--- src/rtl/boot_stream_loader.sv ---
// Purpose: receive a framed program image over a data/strobe pin pair and emit one memory write per payload word.
// Latency: wr_en rises 2 clk after the synchronised strobe edge that carries the last bit of a payload word.
// Backpressure: none; the host sets the pace, and words that arrive in DONE or ERROR are dropped until rx_en falls.
module boot_stream_loader #(
    parameter int WORD_WIDTH     = 32,
    parameter int ADDR_WIDTH     = 12,
    parameter int SYNC_STAGES    = 2,
    parameter int CHECKSUM_EN    = 1,
    parameter int TIMEOUT_CYCLES = 65535
) (
    input  logic                  clk,
    input  logic                  reset,
    input  logic                  rx_en,
    input  logic                  data_pin,
    input  logic                  strobe_pin,
    output logic                  wr_en,
    output logic [ADDR_WIDTH-1:0] wr_addr,
    output logic [WORD_WIDTH-1:0] wr_data,
    output logic                  busy,
    output logic                  done,
    output logic                  error,
    output logic [ADDR_WIDTH:0]   words_loaded
);

    localparam int BCW = (WORD_WIDTH > 1) ? $clog2(WORD_WIDTH) : 1;
    localparam int ICW = $clog2(TIMEOUT_CYCLES + 1);
    localparam logic [BCW-1:0]      LAST_BIT  = BCW'(WORD_WIDTH - 1);
    localparam logic [ICW-1:0]      IDLE_MAX  = ICW'(TIMEOUT_CYCLES);
    localparam logic [WORD_WIDTH:0] MAX_WORDS = (WORD_WIDTH + 1)'(1) << ADDR_WIDTH;

    typedef enum logic [2:0] {
        S_IDLE,
        S_LOAD,
        S_CHECK,
        S_DONE,
        S_ERROR
    } state_t;

    // ---------------- input synchronisers ----------------
    logic [SYNC_STAGES-1:0] data_sync_q;
    logic [SYNC_STAGES-1:0] strobe_sync_q;
    logic                   strobe_prev_q;
    logic                   data_s;
    logic                   strobe_s;
    logic                   strobe_edge;

    assign data_s      = data_sync_q[SYNC_STAGES-1];
    assign strobe_s    = strobe_sync_q[SYNC_STAGES-1];
    assign strobe_edge = strobe_s & ~strobe_prev_q;

    // Both pins go through identical chains so data and strobe stay aligned.
    always_ff @(posedge clk) begin
        if (reset) begin
            data_sync_q   <= '0;
            strobe_sync_q <= '0;
            strobe_prev_q <= 1'b0;
        end else begin
            data_sync_q   <= {data_sync_q[SYNC_STAGES-2:0], data_pin};
            strobe_sync_q <= {strobe_sync_q[SYNC_STAGES-2:0], strobe_pin};
            strobe_prev_q <= strobe_s;
        end
    end

    // ---------------- bit receiver ----------------
    logic [WORD_WIDTH-1:0] shift_q, shift_d;
    logic [WORD_WIDTH-1:0] word_q, word_d;
    logic                  word_vld_q, word_vld_d;
    logic [BCW-1:0]        bit_cnt_q, bit_cnt_d;
    logic [ICW-1:0]        idle_q, idle_d;

    // Shift bits in MSB first, flag complete words, and drop a stalled partial word.
    always_comb begin
        shift_d    = shift_q;
        word_d     = word_q;
        word_vld_d = 1'b0;
        bit_cnt_d  = bit_cnt_q;
        idle_d     = idle_q;
        if (!rx_en) begin
            shift_d   = '0;
            bit_cnt_d = '0;
            idle_d    = '0;
        end else if (strobe_edge) begin
            shift_d = {shift_q[WORD_WIDTH-2:0], data_s};
            idle_d  = '0;
            if (bit_cnt_q == LAST_BIT) begin
                bit_cnt_d  = '0;
                word_vld_d = 1'b1;
                word_d     = {shift_q[WORD_WIDTH-2:0], data_s};
            end else begin
                bit_cnt_d = bit_cnt_q + 1'b1;
            end
        end else if (bit_cnt_q != '0) begin
            // A host that stalls mid-word is assumed to restart on a word boundary.
            if (idle_q == IDLE_MAX) begin
                shift_d   = '0;
                bit_cnt_d = '0;
                idle_d    = '0;
            end else begin
                idle_d = idle_q + 1'b1;
            end
        end
    end

    // Receiver registers.
    always_ff @(posedge clk) begin
        if (reset) begin
            shift_q    <= '0;
            word_q     <= '0;
            word_vld_q <= 1'b0;
            bit_cnt_q  <= '0;
            idle_q     <= '0;
        end else begin
            shift_q    <= shift_d;
            word_q     <= word_d;
            word_vld_q <= word_vld_d;
            bit_cnt_q  <= bit_cnt_d;
            idle_q     <= idle_d;
        end
    end

    // ---------------- frame FSM ----------------
    state_t                state_q, state_d;
    logic [ADDR_WIDTH:0]   remaining_q, remaining_d;
    logic [ADDR_WIDTH-1:0] addr_q, addr_d;
    logic [WORD_WIDTH-1:0] checksum_q, checksum_d;
    logic                  wr_en_q, wr_en_d;
    logic [ADDR_WIDTH-1:0] wr_addr_q, wr_addr_d;
    logic [WORD_WIDTH-1:0] wr_data_q, wr_data_d;
    logic                  done_q, done_d;
    logic                  error_q, error_d;
    logic [ADDR_WIDTH:0]   words_loaded_q, words_loaded_d;
    logic                  hdr_oversize;
    logic                  hdr_zero;
    logic                  cks_en;

    assign hdr_oversize = {1'b0, word_q} > MAX_WORDS;
    assign hdr_zero     = (word_q == '0);
    assign cks_en       = (CHECKSUM_EN != 0);

    // State register.
    always_ff @(posedge clk) begin
        if (reset) state_q <= S_IDLE;
        else       state_q <= state_d;
    end

    // Next-state: rx_en low aborts to IDLE, otherwise advance on each received word.
    always_comb begin
        state_d = state_q;
        if (!rx_en) begin
            state_d = S_IDLE;
        end else if (word_vld_q) begin
            case (state_q)
                S_IDLE: begin
                    if (hdr_oversize)  state_d = S_ERROR;
                    else if (hdr_zero) state_d = cks_en ? S_CHECK : S_DONE;
                    else               state_d = S_LOAD;
                end
                S_LOAD: begin
                    if (remaining_q == (ADDR_WIDTH + 1)'(1))
                        state_d = cks_en ? S_CHECK : S_DONE;
                end
                S_CHECK: state_d = (word_q == checksum_q) ? S_DONE : S_ERROR;
                default: state_d = state_q;
            endcase
        end
    end

    // Outputs and frame datapath: header setup, write issue, checksum accumulate, status.
    always_comb begin
        remaining_d    = remaining_q;
        addr_d         = addr_q;
        checksum_d     = checksum_q;
        wr_en_d        = 1'b0;
        wr_addr_d      = wr_addr_q;
        wr_data_d      = wr_data_q;
        done_d         = done_q;
        error_d        = error_q;
        words_loaded_d = words_loaded_q;
        if (rx_en && word_vld_q) begin
            case (state_q)
                S_IDLE: begin
                    done_d         = 1'b0;
                    error_d        = 1'b0;
                    words_loaded_d = '0;
                    checksum_d     = '0;
                    addr_d         = '0;
                    wr_addr_d      = '0;
                    remaining_d    = word_q[ADDR_WIDTH:0];
                    if (hdr_oversize)            error_d = 1'b1;
                    else if (hdr_zero && !cks_en) done_d = 1'b1;
                end
                S_LOAD: begin
                    wr_en_d        = 1'b1;
                    wr_addr_d      = addr_q;
                    wr_data_d      = word_q;
                    addr_d         = addr_q + 1'b1;
                    words_loaded_d = words_loaded_q + 1'b1;
                    checksum_d     = checksum_q + word_q;
                    remaining_d    = remaining_q - 1'b1;
                    if (remaining_q == (ADDR_WIDTH + 1)'(1) && !cks_en) done_d = 1'b1;
                end
                S_CHECK: begin
                    if (word_q == checksum_q) done_d  = 1'b1;
                    else                      error_d = 1'b1;
                end
                default: ;
            endcase
        end
    end

    // Datapath and output registers.
    always_ff @(posedge clk) begin
        if (reset) begin
            remaining_q    <= '0;
            addr_q         <= '0;
            checksum_q     <= '0;
            wr_en_q        <= 1'b0;
            wr_addr_q      <= '0;
            wr_data_q      <= '0;
            done_q         <= 1'b0;
            error_q        <= 1'b0;
            words_loaded_q <= '0;
        end else begin
            remaining_q    <= remaining_d;
            addr_q         <= addr_d;
            checksum_q     <= checksum_d;
            wr_en_q        <= wr_en_d;
            wr_addr_q      <= wr_addr_d;
            wr_data_q      <= wr_data_d;
            done_q         <= done_d;
            error_q        <= error_d;
            words_loaded_q <= words_loaded_d;
        end
    end

    assign wr_en        = wr_en_q;
    assign wr_addr      = wr_addr_q;
    assign wr_data      = wr_data_q;
    assign busy         = (state_q == S_LOAD) || (state_q == S_CHECK);
    assign done         = done_q;
    assign error        = error_q;
    assign words_loaded = words_loaded_q;

endmodule
--- config.mk ---
export PLATFORM = ihp-sg13g2
export DESIGN_NAME = boot_stream_loader
export DESIGN_NICKNAME = d
export VERILOG_FILES = /design/src/rtl/boot_stream_loader.sv
export SDC_FILE = /design/constraint.sdc
export NUM_CORES = 1
export LEC_CHECK = 0
export BUFFER_PORTS_ARGS = -buffer_cell sg13g2_buf_4
export CAP_MARGIN = 5
export CORE_ASPECT_RATIO = 1.4
export CORE_MARGIN = 22
export CORE_UTILIZATION = 50
export CTS_CLUSTER_SIZE = 5
export DETAILED_ROUTE_END_ITERATION = 8
export GPL_TIMING_DRIVEN = 1
export PLACE_DENSITY_LB_ADDON = 0.08
export SETUP_SLACK_MARGIN = 0.15
export SLEW_MARGIN = 20
export SYNTH_ARGS = -nofsm -noshare
export SYNTH_HDL_FRONTEND = slang
export SYNTH_SLANG_ARGS = --single-unit
--- constraint.sdc ---
create_clock -name clk -period 2.9 [get_ports clk]
set_clock_uncertainty 0.1 [all_clocks]
set_input_delay 0.145 -clock clk [delete_from_list [all_inputs] [get_ports clk]]
set_output_delay 0.145 -clock clk [all_outputs]
set_load 0.03 [all_outputs]
--- ihp-sg13g2_excerpts/config.mk ---
# Some lines of ihp-sg13g2/config.mk
# The design's config.mk overrides what is set with ?=.
export DONT_USE_CELLS += \
sg13g2_lgcp_1 \
sg13g2_sighold \
sg13g2_slgcp_1 \
sg13g2_dfrbp_2
export MIN_ROUTING_LAYER    ?= Metal2
export MAX_ROUTING_LAYER    ?= Metal5
--- ihp-sg13g2_excerpts/tech.lef ---
# Some lines of ihp-sg13g2/lef/sg13g2_tech.lef
LAYER Metal1
  TYPE ROUTING ;
  DIRECTION HORIZONTAL ;
  PITCH 0.42 ;
  WIDTH 0.16 ;
END Metal1
LAYER Metal2
  TYPE ROUTING ;
  DIRECTION VERTICAL ;
  PITCH 0.48 ;
  WIDTH 0.20 ;
END Metal2
LAYER Metal3
  TYPE ROUTING ;
  DIRECTION HORIZONTAL ;
  PITCH 0.42 ;
  WIDTH 0.20 ;
END Metal3
LAYER Metal4
  TYPE ROUTING ;
  DIRECTION VERTICAL ;
  PITCH 0.48 ;
  WIDTH 0.20 ;
END Metal4
LAYER Metal5
  TYPE ROUTING ;
  DIRECTION HORIZONTAL ;
  PITCH 0.42 ;
  WIDTH 0.20 ;
END Metal5
# Some lines of ihp-sg13g2/lef/sg13g2_stdcell.lef
SITE CoreSite
  CLASS CORE ;
  SIZE 0.48 BY 3.78 ;
END CoreSite
--- ihp-sg13g2_excerpts/setRC.tcl ---
# Some lines of ihp-sg13g2/setRC.tcl
# kohm/um and pF/um, for estimates until the routed wires are extracted.
set_layer_rc -layer Metal2 -resistance 2.53519E-03 -capacitance 1.69121E-04
set_layer_rc -layer Metal3 -resistance 1.54329E-03 -capacitance 1.82832E-04
set_layer_rc -layer Metal4 -resistance 6.31424E-04 -capacitance 1.66454E-04
set_layer_rc -layer Metal5 -resistance 6.84051E-04 -capacitance 8.57431E-05
set_wire_rc -signal -resistance 2.07259E-03 -capacitance 1.73072E-04
set_wire_rc -clock -resistance 2.48603E-03 -capacitance 1.44812E-04
--- ihp-sg13g2_excerpts/cells.lib ---
/* Parts of the Liberty data used for synthesis and timing (excerpt, values as in the source). It
   holds, for a selection of cell families, the type with the most total area after synthesis of run
   1. Some cells of the worst setup path after layout of run 1 are included. Delay tables are given
   for some arcs of that path. Of an arc's conditions, only those that set its delay on the path are
   kept. Other cells, attributes and tables are omitted. */
/* ihp-sg13g2/lib/sg13g2_stdcell_typ_1p20V_25C.lib */
library (sg13g2_stdcell_typ_1p20V_25C) {
  delay_model : table_lookup;
  capacitive_load_unit (1,pf);
  leakage_power_unit : "1pW";
  time_unit : "1ns";
  voltage_unit : "1V";
  nom_temperature : 25;
  nom_voltage : 1.2;
  operating_conditions (sg13g2_stdcell_typ_1p20V_25C) {
    process : 1;
    temperature : 25;
    voltage : 1.2;
  }
  lu_table_template (TIMING_DELAY_7x7ds1) {
    variable_1 : input_net_transition;
    variable_2 : total_output_net_capacitance;
  }
  cell (sg13g2_a21oi_1) {
    area : 9.072;
    cell_leakage_power : 114.477;
    pin (Y) {
      direction : "output";
      function : "!((A1*A2)+B1)";
      max_capacitance : 0.3;
    }
    pin (A1) {
      direction : "input";
      capacitance : 0.00301392;
      rise_capacitance : 0.00298592;
      fall_capacitance : 0.00304192;
    }
    pin (A2) {
      direction : "input";
      capacitance : 0.00304949;
      rise_capacitance : 0.00309582;
      fall_capacitance : 0.00300316;
    }
    pin (B1) {
      direction : "input";
      capacitance : 0.00287829;
      rise_capacitance : 0.0029488;
      fall_capacitance : 0.00280779;
    }
  }
  cell (sg13g2_dfrbpq_1) {
    area : 48.9888;
    cell_leakage_power : 510.516;
    pin (Q) {
      direction : "output";
      function : "IQ";
      max_capacitance : 0.3;
    }
    pin (CLK) {
      direction : "input";
      capacitance : 0.00276968;
      rise_capacitance : 0.00296935;
      fall_capacitance : 0.00253673;
    }
    pin (D) {
      direction : "input";
      capacitance : 0.00141962;
      rise_capacitance : 0.00140953;
      fall_capacitance : 0.00142972;
    }
    pin (RESET_B) {
      direction : "input";
      capacitance : 0.00508666;
      rise_capacitance : 0.00509659;
      fall_capacitance : 0.00507838;
    }
    ff (IQ,IQN) {
      clear : "RESET_B'";
      clocked_on : "CLK";
      next_state : "D";
    }
  }
  cell (sg13g2_nand2_1) {
    area : 7.2576;
    cell_leakage_power : 81.2456;
    pin (Y) {
      direction : "output";
      function : "!(A*B)";
      max_capacitance : 0.3;
    }
    pin (A) {
      direction : "input";
      capacitance : 0.00288593;
      rise_capacitance : 0.00292764;
      fall_capacitance : 0.00284422;
    }
    pin (B) {
      direction : "input";
      capacitance : 0.00297812;
      rise_capacitance : 0.00309603;
      fall_capacitance : 0.0028602;
    }
  }
  cell (sg13g2_nand4_1) {
    area : 10.8864;
    pin (Y) {
      direction : "output";
      function : "!(A*B*C*D)";
      max_capacitance : 0.3;
      timing () {
        related_pin : "C";
        timing_sense : negative_unate;
        timing_type : combinational;
        cell_rise (TIMING_DELAY_7x7ds1) {
          index_1 ("0.0186, 0.0966, 0.174, 0.3294, 0.6408, 1.263, 2.5074");
          index_2 ("0.001, 0.0234, 0.039, 0.0648, 0.108, 0.18, 0.3");
          values ( \
            "0.0334166, 0.0978735, 0.141451, 0.213195, 0.33303, 0.532658, 0.864787", \
            "0.06469, 0.141592, 0.186053, 0.257934, 0.377684, 0.577769, 0.909488", \
            "0.0828102, 0.177369, 0.226036, 0.300052, 0.420269, 0.619504, 0.951674", \
            "0.107008, 0.234149, 0.294039, 0.379005, 0.506083, 0.707777, 1.04007", \
            "0.137936, 0.317324, 0.397594, 0.507443, 0.659153, 0.87899, 1.21906", \
            "0.172154, 0.42507, 0.538469, 0.687246, 0.890213, 1.16166, 1.54586", \
            "0.203411, 0.556403, 0.721072, 0.936954, 1.21613, 1.58419, 2.07381" \
          );
        }
      }
    }
    pin (A) {
      direction : "input";
      capacitance : 0.00287103;
      rise_capacitance : 0.00290247;
      fall_capacitance : 0.00283958;
    }
    pin (B) {
      direction : "input";
      capacitance : 0.00301034;
      rise_capacitance : 0.00310698;
      fall_capacitance : 0.00291369;
    }
    pin (C) {
      direction : "input";
      capacitance : 0.00302907;
      rise_capacitance : 0.00313842;
      fall_capacitance : 0.00291972;
    }
    pin (D) {
      direction : "input";
      capacitance : 0.00299934;
      rise_capacitance : 0.00312127;
      fall_capacitance : 0.00287742;
    }
  }
  cell (sg13g2_o21ai_1) {
    area : 9.072;
    pin (Y) {
      direction : "output";
      function : "!((A1+A2)*B1)";
      max_capacitance : 0.3;
      timing () {
        related_pin : "A1";
        timing_sense : negative_unate;
        timing_type : combinational;
        cell_rise (TIMING_DELAY_7x7ds1) {
          index_1 ("0.0186, 0.0966, 0.174, 0.3294, 0.6408, 1.263, 2.5074");
          index_2 ("0.001, 0.0234, 0.039, 0.0648, 0.108, 0.18, 0.3");
          values ( \
            "0.0668415, 0.223627, 0.330984, 0.508018, 0.804765, 1.29807, 2.12143", \
            "0.0953483, 0.256032, 0.363672, 0.540956, 0.837477, 1.33134, 2.15476", \
            "0.113884, 0.283765, 0.391799, 0.569293, 0.86581, 1.36012, 2.18272", \
            "0.14018, 0.334521, 0.447091, 0.626565, 0.923634, 1.41808, 2.24234", \
            "0.177062, 0.419033, 0.545726, 0.737104, 1.04045, 1.5361, 2.35958", \
            "0.230108, 0.545586, 0.69841, 0.92049, 1.25197, 1.76604, 2.59242", \
            "0.311662, 0.729801, 0.929623, 1.20332, 1.59581, 2.17108, 3.04503" \
          );
        }
      }
    }
    pin (A1) {
      direction : "input";
      capacitance : 0.00337155;
      rise_capacitance : 0.00346418;
      fall_capacitance : 0.00327892;
    }
    pin (A2) {
      direction : "input";
      capacitance : 0.0033406;
      rise_capacitance : 0.00352754;
      fall_capacitance : 0.00315366;
    }
    pin (B1) {
      direction : "input";
      capacitance : 0.00320963;
      rise_capacitance : 0.00329962;
      fall_capacitance : 0.00311964;
    }
  }
  cell (sg13g2_xor2_1) {
    area : 14.5152;
    pin (X) {
      direction : "output";
      function : "(A^B)";
      max_capacitance : 0.3;
      timing () {
        related_pin : "A";
        timing_sense : positive_unate;
        timing_type : combinational;
        when : "!B";
        cell_rise (TIMING_DELAY_7x7ds1) {
          index_1 ("0.0186, 0.0966, 0.174, 0.3294, 0.6408, 1.263, 2.5074");
          index_2 ("0.001, 0.0234, 0.039, 0.0648, 0.108, 0.18, 0.3");
          values ( \
            "0.0718354, 0.20564, 0.296091, 0.445045, 0.694123, 1.10901, 1.8009", \
            "0.108702, 0.241829, 0.332504, 0.481608, 0.731002, 1.14627, 1.83807", \
            "0.133612, 0.266107, 0.356604, 0.505868, 0.755481, 1.17018, 1.86198", \
            "0.170334, 0.302101, 0.392365, 0.541445, 0.790967, 1.2063, 1.8977", \
            "0.222817, 0.356297, 0.446345, 0.594935, 0.844276, 1.25952, 1.95092", \
            "0.293503, 0.432867, 0.521934, 0.669898, 0.91868, 1.33356, 2.0253", \
            "0.387629, 0.541088, 0.629822, 0.776436, 1.02483, 1.43892, 2.13028" \
          );
        }
      }
    }
    pin (A) {
      direction : "input";
      capacitance : 0.00574527;
      rise_capacitance : 0.00581365;
      fall_capacitance : 0.00567688;
    }
    pin (B) {
      direction : "input";
      capacitance : 0.00513561;
      rise_capacitance : 0.00521677;
      fall_capacitance : 0.00505445;
    }
  }
}
======== The excerpt's cells in the synthesized netlist of run 1 ========
instances and area
  cell type                      count  area (sq um)
  dfrbpq_1                       210    10287.6
  nand2_1                        200    1451.5
  a21oi_1                        130    1179.4
  o21ai_1                        76     689.5
  xor2_1                         39     566.1
  nand4_1                        19     206.8
  types not in the excerpt (36)  711    6939.4
  total                          1385   21320.3

======== Worst setup path after layout of run 1, arc by arc ========
Loads are pin plus wire capacitance. Wire resistance can move a delay away from a plain table lookup.
launch
  path type ............................... register to register
  launch clock arrival .................... 0.3086 ns
arc by arc
  cell type  arc     edge in and out  input wire delay (ns)  input transition (ns)  fanout  load capacitance (pF)  cell delay (ns)
  dfrbpq_1   CLK->Q  rise->rise       0.0000                 0.0220                 6       0.0278                 0.2348
  xor2_1     A->X    rise->rise       0.0009                 0.1184                 2       0.0181                 0.2169
  nand2_1    A->Y    rise->fall       0.0002                 0.1755                 1       0.0067                 0.1002
  nor3_2     B->Y    fall->rise       0.0001                 0.0737                 5       0.0257                 0.1940
  or4_1      B->X    rise->rise       0.0006                 0.1969                 1       0.0056                 0.1568
  o21ai_1    B1->Y   rise->fall       0.0001                 0.0394                 6       0.0319                 0.1704
  buf_1      A->X    fall->fall       0.0008                 0.2089                 2       0.0088                 0.1321
  o21ai_1    A1->Y   fall->rise       0.0001                 0.0415                 1       0.0082                 0.1257
  nand4_1    C->Y    rise->fall       0.0001                 0.1159                 2       0.0131                 0.2085
  nand2_2    B->Y    fall->rise       0.0002                 0.1867                 2       0.0110                 0.0864
  a221oi_1   A2->Y   rise->fall       0.0001                 0.0630                 3       0.0118                 0.1233
  o21ai_1    A1->Y   fall->rise       0.0001                 0.1264                 2       0.0080                 0.1541
  a221oi_1   B1->Y   rise->fall       0.0001                 0.1181                 2       0.0064                 0.1095
  or2_2      B->X    fall->fall       0.0000                 0.1097                 3       0.0142                 0.1760
  a21o_2     B1->X   fall->fall       0.0002                 0.0491                 1       0.0047                 0.1353
  nand4_1    C->Y    fall->rise       0.0000                 0.0333                 1       0.0019                 0.0419
at the end point
  data arrival time ....................... 2.6783 ns
  data required time ...................... 2.9936 ns
  path slack .............................. 0.3153 ns

==> results of run 1 <==
[routing by layer]
metal | up-vias | routed length (µm)
Metal5 | - | 0
Metal1 | 5231 | -
Metal4 | 0 | 1880
Metal2 | 4364 | 22100
Metal3 | 247 | 16500
[state kept, by name, indices dropped and copies added (netlist names), 13 cells and up]
register / cells
idle_q: 16
words_loaded: 13
checksum_q: 32
shift_q: 31
word_q: 32
wr_data: 32
remaining_q: 13
[area by class of cell]
| class | instances | share of cell area (%) |
|---|---|---|
| sequential | 210 | 40.3 |
| multi-input combinational | 957 | 35.6 |
| clock buffer | 57 | 9.35 |
| timing repair buffer | 183 | 7.21 |
| tie | 210 | 5.96 |
| inverter | 78 | 1.68 |
[metrics by stage]
| step | hold WS, ps | setup slack (ps) |
|---|---|---|
| detailed placement | 151 | 272 |
| CTS | 160 | 251 |
| global placement | 150 | 350 |
| global route | 165 | 120 |
| floorplan | 135 | 629 |
| finish | 157 | 315 |
[cells in the mapped netlist (10+ instances only)]
master,n
sg13g2_xnor2_1,44
sg13g2_or2_1,10
sg13g2_a21o_1,31
sg13g2_nor3_1,53
sg13g2_buf_4,18
sg13g2_nand4_1,19
sg13g2_a21oi_1,130
sg13g2_nor2b_1,14
sg13g2_inv_1,76
sg13g2_and2_1,18
sg13g2_a22oi_1,66
sg13g2_nand3_1,46
sg13g2_nand2b_1,15
sg13g2_buf_8,19
sg13g2_a221oi_1,11
sg13g2_buf_1,85
sg13g2_buf_2,16
sg13g2_nor4_1,23
sg13g2_o21ai_1,76
sg13g2_nor2_1,125
sg13g2_dfrbpq_1,210
sg13g2_nand2_1,200
sg13g2_xor2_1,39
[worst paths after layout]
path	end	slack (ps)
worst min register to register	strobe_sync_q[1]	160
worst max-delay path	checksum_q[30]	320
worst max register to register	checksum_q[30]	320
worst min-delay path	strobe_sync_q[1]	160
[worst reg2reg max path, delay by kind of cell, from the launching register on]
family / cells / stage delay, ps
flip-flops: 1 / 230
XOR/XNOR: 1 / 220
buffers and inverters: 1 / 130
AND/OR/NAND/NOR: 7 / 970
AO/OA/AOI/OAI: 6 / 820
[logic make-up (layout without fill, tap and decap cells)]
logic type | Yosys count | after routing
flip-flops | 210 | 210
AND/OR/NAND/NOR | 557 | 557
buffers and inverters | 217 | 318
XOR/XNOR | 83 | 83
other | 1 | 210
AO/OA/AOI/OAI | 315 | 315
multiplexers | 2 | 2
[power by group through the flow]
| stage | logic, W | clock network, W | registers (W) |
|---|---|---|---|
| floorplan | 0.0000590 | 0 | 0.00396 |
| global placement | 0.0000767 | 0 | 0.00396 |
| detailed placement | 0.0000762 | 0 | 0.00396 |
| CTS | 0.0000799 | 0.00370 | 0.00393 |
| global route | 0.0000973 | 0.00381 | 0.00393 |
| finish | 0.0000837 | 0.00367 | 0.00393 |
[timing repair]
item,CTS,global route
endpoints found under the setup margin,0,13
resized for setup,0,1
hold endpoints to repair,6,0
hold buffers,4,0
setup buffers,0,8
==> results.ini, run 1 <==
[run_status]
run_status = completed

[clock_network]
cts_root_buffer = sg13g2_buf_8
clk_latency_ps = 320
cts_tree = built
path_clk_slew_ps = 20
numCtsBuffers = 51
htree_num_levels = 3
cts.sink_count = 210
cts.path.max_buffers = 3

[critical_path]
crit_path_cell_trace = xor2_1 > nand2_1 > nor3_2 > or4_1 > o21ai_1 > buf_1 > o21ai_1 > nand4_1 > nand2_2 > a221oi_1 > o21ai_1 > a221oi_1 > or2_2 > a21o_2 > nand4_1
critPathCaptureType = flip-flop
critical_path_buf_inv_count = 1
worst-endpoint-arrival_ps = 2680
critPathMaxStageDelay_ps = 230
crit_path_frequent_cell = sg13g2_o21ai_1
critical_path_class = reg -> reg
r2r_start = checksum_q[12]
timing.reg2reg.worst_path_depth = 15
crit_start = checksum_q[12]
worst_setup_path_start_kind = flip-flop
critical_path.slowest_cell = sg13g2_dfrbpq_1
cp.required_ps = 2990
worstPathMaxFanout = 6
cpLargestDelayFamily = simple AND/OR/NAND/NOR gates
worst-path-stages = 15

[placement]
gp_routability_congestion = 0.506
placement.io_buffers = 65
place_inst = 1626
placed_cell_area_um2 = 23000
place.detailed.hpwl_mm = 31.1

[final_layout]
layout.core_utilization_pct = 60.6
antenna_cells = 0
finish.instance_area_um2 = 25600
fin_nets = 1696
layout_common_cells = sg13g2_dfrbpq_1, sg13g2_tiehi, sg13g2_nand2_1
synthToLayoutAreaGrowth_pct = 19.9
layout.filler_cells = 2269
seqCellArea_um2 = 10300
final_cell_count_no_fill = 1695
multiInputGateArea_um2 = 9090
layout-drive-gt1-share_pct = 8.55

[route]
final_wirelength_mm = 40.4
detailedRoute.firstPassIterationCount = 4
routed_vias = 9842
drt_iter0_markers = 514
drtAntennaViolNets = 0
drc_errors = 0
routedWlPerCell_um = 23.9
routed_vias_inst = 5.81

[power_and_ir_drop]
power.share.combinational_pct = 1.1
vdd_ir_drop_max_uv = 6240
power_per_cell_area_nw_per_um2 = 301
switchingPower_w = 0.00113
design_power_total_w = 0.00768
p_int_w = 0.00656
seq_power_share_pct = 51.2
power_switching_share_pct = 14.7
cellLeakagePower_nw = 1170
clock_power_share_pct = 47.7

[synthesis]
syn_area_per_cell_um2 = 15.4
synth_comb_area_leader = simple AND/OR/NAND/NOR gates
ys_dominant_reg_cell = sg13g2_dfrbpq_1
post_synthesis_sequential_area_ratio_pct = 48.3
synth_cell_types = 42
ys_warn_count = 1
synth_compound_area_share_pct = 14.8
synthMuxAreaShare_pct = 0.170
synth.area.top_cells = sg13g2_dfrbpq_1, sg13g2_nand2_1, sg13g2_a21oi_1, sg13g2_nor2_1, sg13g2_a22oi_1
syn-instance-count = 1385
synth.ff_latch_count = 210
synth-xor-area-share_pct = 5.65
synth_simple_gate_area_share_pct = 22.0
post_synth_instance_area_um2 = 21300
share_of_the_synthesized_area_in_the_top_cell_type_pct = 48.3
synth_top_cell_by_area = sg13g2_dfrbpq_1

[floorplan]
floorplan.die.width_um = 219
start_util_pct = 50.6
fp.dieArea_um2 = 63000
floorplan.tapcells = 0
floorplan.io_pins = 66
row_count = 64
core_area_um2 = 42200
chipHeight_um = 288

[sta]
tns_ps = 0
final_max_slew_viol_count = 0
fanout_violations = 0
worst_tran_pin_value_ps = 461
setup_viol = 0
post-route-period-util_pct = 89.1
final-hold-violation-count = 0
layout_min_cycle_time_ps = 2580
rsz0062_at_grt = no
clock.fmax_mhz = 387
slew_headroom_pct = 81.6

[global_route]
global_route.usage.metal4_pct = 0.416
first_global_vias = 9885
initial_antenna_violation_count = 0
grt.overflow.total = 0
grt_start_max_net_pins = 9
grt.total_usage_pct = 8.58
first_pass_grt_wire_length_mm = 64.6
grt-busiest-layer = Metal2
global_route.usage.metal2_pct = 22.4
use_metal3_pct = 12.6

[worst_hold_path]
worst_hold_startpoint = strobe_sync_q[0]
whs_path_depth = 1
holdCritPathClass = reg -> reg

[flow_run]
timing.max_cap.violations = 0

(Power assumes the default switching activity.)
==> run 2: changes to the inputs <==
PLACE_DENSITY = 0.73   (was default)
PLACE_DENSITY_LB_ADDON = default   (was 0.08)
==> run 2 against run 1 <==
Global-route usage decreased by 0.11 points. Sequential power is essentially flat. Critical path type unchanged. Combinational power up 0.5%. Via count increased by 1.6%. Die area stayed put. Non-clock buffer count decreased by 7. Highest routed layer unchanged. Utilization shrank 0.16 points. Maximum frequency down 3.7%.
==> results.ini, run 2 (synthesized netlist as in run 1, its figures left out) <==
[route]
drtAntennaViolNets = 0  ; unchanged
routedWlPerCell_um = 24.1  ; +0.81%
routed_vias = 10004  ; +1.6%
detailedRoute.firstPassIterationCount = 4  ; unchanged
drt_iter0_markers = 616  ; +20%
routed_vias_inst = 5.93  ; +2.1%
drc_errors = 0  ; unchanged
final_wirelength_mm = 40.6  ; +0.39%

[clock_network]
htree_num_levels = 3  ; unchanged
cts_tree = built
path_clk_slew_ps = 20  ; about the same
numCtsBuffers = 51  ; unchanged
cts_root_buffer = sg13g2_buf_8
cts.sink_count = 210  ; unchanged
clk_latency_ps = 320  ; about the same
cts.path.max_buffers = 3  ; unchanged

[sta]
post-route-period-util_pct = 92.6  ; +3.5 points
setup_viol = 0  ; unchanged
worst_tran_pin_value_ps = 469  ; +8.52 ps
clock.fmax_mhz = 372  ; -3.7%
final_max_slew_viol_count = 0  ; unchanged
tns_ps = 0  ; unchanged
slew_headroom_pct = 81.3  ; -0.34 points
fanout_violations = 0  ; unchanged
rsz0062_at_grt = yes
final.hold.worst_slack_ps = 79.7  ; -76.8 ps
final-hold-violation-count = 0  ; unchanged
layout_min_cycle_time_ps = 2680  ; +100 ps
post-route-worst-setup-slack_ps = 215  ; -100 ps

[critical_path]
worstPathMaxFanout = 7  ; +1
cp.required_ps = 3000  ; about the same
worst_setup_path_start_kind = flip-flop
worst-endpoint-arrival_ps = 2790  ; +110 ps
reg2reg_setup_slack_ps = 220  ; -100 ps
critical_path_class = reg -> reg
critPathCaptureType = flip-flop
timing.reg2reg.worst_path_depth = 14  ; -1
r2r_start = word_q[13]
timing.rr.end = checksum_q[30]

[worst_hold_path]
whs_path_depth = 4  ; +3
worst_hold_startpoint = reset
holdCritPathClass = in -> reg
min_delay_worst_endpoint = bit_cnt_q[2]

[global_route]
first_global_vias = 9592  ; -3.0%
initial_antenna_violation_count = 0  ; unchanged
global_route.usage.metal4_pct = 0.236  ; -0.18 points
grt_start_max_net_pins = 9  ; unchanged
grt-busiest-layer = Metal2
grt.total_usage_pct = 8.47  ; -0.11 points
use_metal3_pct = 11.5  ; -1.1 points
global_route.usage.metal2_pct = 23.4  ; +1.1 points
first_pass_grt_wire_length_mm = 63.8  ; -1.2%
grt.overflow.total = 0  ; unchanged

[floorplan]
floorplan.tapcells = 0  ; unchanged
floorplan.io_pins = 66  ; unchanged
fp.dieArea_um2 = 63000  ; unchanged
core_area_um2 = 42200  ; unchanged
row_count = 64  ; unchanged
floorplan.die.width_um = 219  ; unchanged
start_util_pct = 50.6  ; unchanged
chipHeight_um = 288  ; unchanged

[final_layout]
layout_common_cells = sg13g2_dfrbpq_1, sg13g2_tiehi, sg13g2_nand2_1
layout.filler_cells = 2228  ; -1.8%
antenna_cells = 0  ; unchanged
synthToLayoutAreaGrowth_pct = 19.6
layout-drive-gt1-share_pct = 8.47  ; -0.083 points
seqCellArea_um2 = 10300  ; unchanged
final_cell_count_no_fill = 1688  ; -0.41%
multiInputGateArea_um2 = 9080  ; about the same
fin_nets = 1689  ; -0.41%

[placement]
place.detailed.hpwl_mm = 31.2  ; +0.51%
placement.setup.worst_slack_ps = 219  ; -52.3 ps
gp_routability_congestion = 0.509  ; +0.67%
placement.io_buffers = 65  ; unchanged
place_inst = 1622  ; -0.25%

[flow_run]
timing.max_cap.violations = 0  ; unchanged

[power_and_ir_drop]
power_per_cell_area_nw_per_um2 = 302  ; +0.51%
vdd_ir_drop_max_uv = 5060  ; -19%
cellLeakagePower_nw = 1180  ; +0.98%

[run_status]
run_status = completed

-- run 2: timing repair --
action / 4_1_cts / 5_1_grt
gates resized for setup: 0 / 1
setup buffers: 0 / 6
hold buffers: 3 / 0
endpoints found under the hold margin: 3 / 0
endpoints found under the setup margin: 0 / 11
-- run 2: layer usage --
layer	vias to the layer above	routed length [µm]
Metal5	-	0
Metal3	308	15600
Metal4	0	2070
Metal1	5209	-
Metal2	4487	22900
-- run 2: layout make-up --
type	count	area share (%)
Tie cell	210	5.98
Inverter	78	1.68
Sequential cell	210	40.4
Multi-Input combinational cell	957	35.6
Clock buffer	57	9.37
Timing Repair Buffer	176	6.98
-- run 2: per-stage QoR --
step | power [W] | util (%) | area, µm²
after floorplan | 0.00402 | - | 22800
after global placement | 0.00404 | 54.6 | 23000
after detailed placement | 0.00404 | 54.6 | 23000
after CTS | 0.00772 | 60.4 | 25400
after global routing | 0.00785 | 60.5 | 25500
final | 0.00770 | 60.5 | 25500
-- run 2: how the worst max path moves through the flow --
stage | end | cells after the start | slack [ps] | from
floorplan | checksum_q[31] | 16 | 630 | word_q[19]
global placement | checksum_q[30] | 14 | 330 | word_q[13]
detailed placement | checksum_q[30] | 14 | 220 | word_q[13]
CTS | checksum_q[30] | 14 | 220 | word_q[13]
global route | checksum_q[30] | 14 | 110 | word_q[13]
finish | checksum_q[30] | 14 | 220 | word_q[13]
-- run 2: power by group --
part / switching (W) / internal, W
Combinational: 0.0000696 / 0.0000144
Clock: 0.00108 / 0.00261
Sequential: 0.000000987 / 0.00393
Total: 0.00115 / 0.00656
-- run 2: worst max-delay path, cell delays in order, from the launching register on --
cell and delay (ps):
sg13g2_dfrbpq_1 230, sg13g2_buf_1 180, sg13g2_xnor2_1 190, sg13g2_nor3_2 120
sg13g2_or4_1 210, sg13g2_o21ai_1 180, sg13g2_nor3_1 160, sg13g2_nor4_2 210
sg13g2_nand2_2 90, sg13g2_a221oi_1 230, sg13g2_o21ai_1 140, sg13g2_a221oi_1 180
sg13g2_or2_2 150, sg13g2_nand4_1 130, sg13g2_nand4_1 70
==> run 3: changes to the inputs <==
CORE_ASPECT_RATIO = default   (was 1.4)
clock period = 3 ns   (was 2.9 ns; I/O delays follow)
==> run 3 against run 2 <==
Critical endpoint unchanged. Count of clock-buffer cells in the layout unchanged. Via count decreased by 0.87%. Wire length down 0.34%. Highest routed layer unchanged. Utilization hardly changed.
==> results.ini, run 3 (synthesized netlist as in run 1, its figures left out) <==
[critical_path]
critical_path_class = reg -> reg
crit_path_cell_trace = and2_2 > a221oi_1 > o21ai_1 > or4_1 > o21ai_1 > nor3_1 > nor4_2 > nand2_2 > a221oi_1 > o21ai_1 > a221oi_1 > or2_2 > nand4_1 > nand4_1
critical_path.slowest_cell = sg13g2_dfrbpq_1
critPathCaptureType = flip-flop
cpLargestDelayFamily = simple AND/OR/NAND/NOR gates
critical_path_buf_inv_count = 0  ; -1
critPathMaxStageDelay_ps = 260  ; +30 ps
worst-endpoint-arrival_ps = 2690  ; -100 ps
worst_setup_path_start_kind = flip-flop
cp.required_ps = 3090  ; +90 ps
worstPathMaxFanout = 8  ; +1

[clock_network]
path_clk_slew_ps = 20  ; about the same
clk_latency_ps = 320  ; about the same
cts_tree = built
cts.sink_count = 210  ; unchanged
ctsResizeCount = 0  ; unchanged
numCtsBuffers = 51  ; unchanged
cts.path.max_buffers = 3  ; unchanged
cts_root_buffer = sg13g2_buf_8
htree_num_levels = 3  ; unchanged

[route]
routed_vias = 9917  ; -0.87%
drtAntennaViolNets = 0  ; unchanged
routed_vias_inst = 5.88  ; -0.75%
final_wirelength_mm = 40.5  ; -0.34%
drt_iter0_markers = 526  ; -15%
routedWlPerCell_um = 24.0  ; -0.22%
detailedRoute.firstPassIterationCount = 5  ; +1
drc_errors = 0  ; unchanged

[power_and_ir_drop]
clock_power_share_pct = 47.7  ; -0.2 points
power.share.combinational_pct = 1.1  ; about the same
seq_power_share_pct = 51.2  ; +0.2 points
power_switching_share_pct = 14.5  ; -0.37 points
p_int_w = 0.00634  ; -3.3%
switchingPower_w = 0.00108  ; -6.1%
vdd_ir_drop_max_uv = 5470  ; +8.1%
power_per_cell_area_nw_per_um2 = 291  ; -3.7%
cellLeakagePower_nw = 1190  ; +0.65%

[final_layout]
synthToLayoutAreaGrowth_pct = 19.6  ; unchanged
layout_common_cells = sg13g2_dfrbpq_1, sg13g2_tiehi, sg13g2_nand2_1
antenna_cells = 0  ; unchanged
layout.filler_cells = 2180  ; -2.2%
layout-drive-gt1-share_pct = 8.48  ; +0.010 points
finish.instance_area_um2 = 25500  ; unchanged
fin_nets = 1687  ; -0.12%

[placement]
gp_routability_congestion = 0.490  ; -3.8%
placement.io_buffers = 65  ; unchanged
placement.setup.worst_slack_ps = 356  ; +137 ps
place.detailed.hpwl_mm = 30.8  ; -1.3%
placed_cell_area_um2 = 23000  ; unchanged

[worst_hold_path]
holdCritPathClass = reg -> reg

[global_route]
grt.overflow.total = 0  ; unchanged
grt.total_usage_pct = 8.61  ; +0.13 points
first_pass_grt_wire_length_mm = 64.2  ; +0.64%
initial_antenna_violation_count = 0  ; unchanged
first_global_vias = 9788  ; +2.0%
grt_start_max_net_pins = 9  ; unchanged

[floorplan]
floorplan.tapcells = 0  ; unchanged
fp.dieArea_um2 = 62800  ; -0.41%
chipHeight_um = 251  ; -13%
row_count = 54  ; -16%
floorplan.die.width_um = 251  ; +15%
start_util_pct = 50.6  ; about the same
floorplan.io_pins = 66  ; unchanged
core_area_um2 = 42100  ; about the same

[sta]
rsz0062_at_grt = no
post-route-worst-setup-slack_ps = 403  ; +188 ps
final-hold-violation-count = 0  ; unchanged
setup_viol = 0  ; unchanged
clock.fmax_mhz = 385  ; +3.4%
slew_headroom_pct = 72.9  ; -8.4 points
post-route-period-util_pct = 86.6  ; -6.0 points
final.hold.worst_slack_ps = 157  ; +76.9 ps
worst_tran_pin_value_ps = 680  ; +211 ps
layout_min_cycle_time_ps = 2600  ; -87.6 ps
tns_ps = 0  ; unchanged
final_max_slew_viol_count = 0  ; unchanged
fanout_violations = 0  ; unchanged

[run_status]
run_status = completed

[flow_run]
timing.max_cap.violations = 0  ; unchanged

[run 3: changes by cell type in the layout (fill, tap and decap cells not counted), sizes merged]
cell         before  now
dlygate4sd3       3    4
buf             230  227
[run 3: metal layers]
layer   part of all wire (%)  track usage, %  vias to the layer above  wire length [µm]
Metal3                    42            12.9                      265             17100
Metal5                     0               0                        -                 0
Metal2                    54            22.4                     4445             21800
Metal4                   4.0           0.162                        0              1610
Metal1                     -               -                     5207                 -
[run 3: path summary, 6_finish.rpt]
kind / start / to / slack [ps] / depth (start not counted)
worst min register to register: strobe_sync_q[0] / strobe_sync_q[1] / 160 / 1
worst max register to register: word_q[18] / checksum_q[30] / 400 / 14
worst max-delay path: word_q[18] / checksum_q[30] / 400 / 14
worst min-delay path: strobe_sync_q[0] / strobe_sync_q[1] / 160 / 1
[run 3: stage by stage]
stage | power, W | utilization, % | cells
finish | 0.00742 | 60.5 | 1686
global route | 0.00757 | 60.5 | 1686
CTS | 0.00744 | 60.4 | 1682
detailed placement | 0.00390 | 54.6 | 1621
global placement | 0.00390 | 54.6 | 1621
floorplan | 0.00389 | - | 1594
[run 3: layout make-up]
cell class	count	area [µm²]	share of cell area (%)
multi-input combinational	957	9080	35.6
inverter	78	428	1.68
clock buffer	57	2390	9.37
sequential	210	10300	40.4
timing repair buffer	174	1780	6.98
tie	210	1520	5.98
[run 3: what timing repair did]
action / CTS / global route
setup buffers: 0 / 4
setup endpoints to repair: 0 / 8
endpoints found under the hold margin: 7 / 0
hold buffers: 4 / 0
[run 3: power groups by stage]
stage | clock (W) | combinational (W) | sequential, W
after CTS | 0.00357 | 0.0000762 | 0.00380
after detailed placement | 0 | 0.0000726 | 0.00383
after global routing | 0.00368 | 0.0000933 | 0.00380
after global placement | 0 | 0.0000726 | 0.00383
final | 0.00354 | 0.0000810 | 0.00380
after floorplan | 0 | 0.0000570 | 0.00383
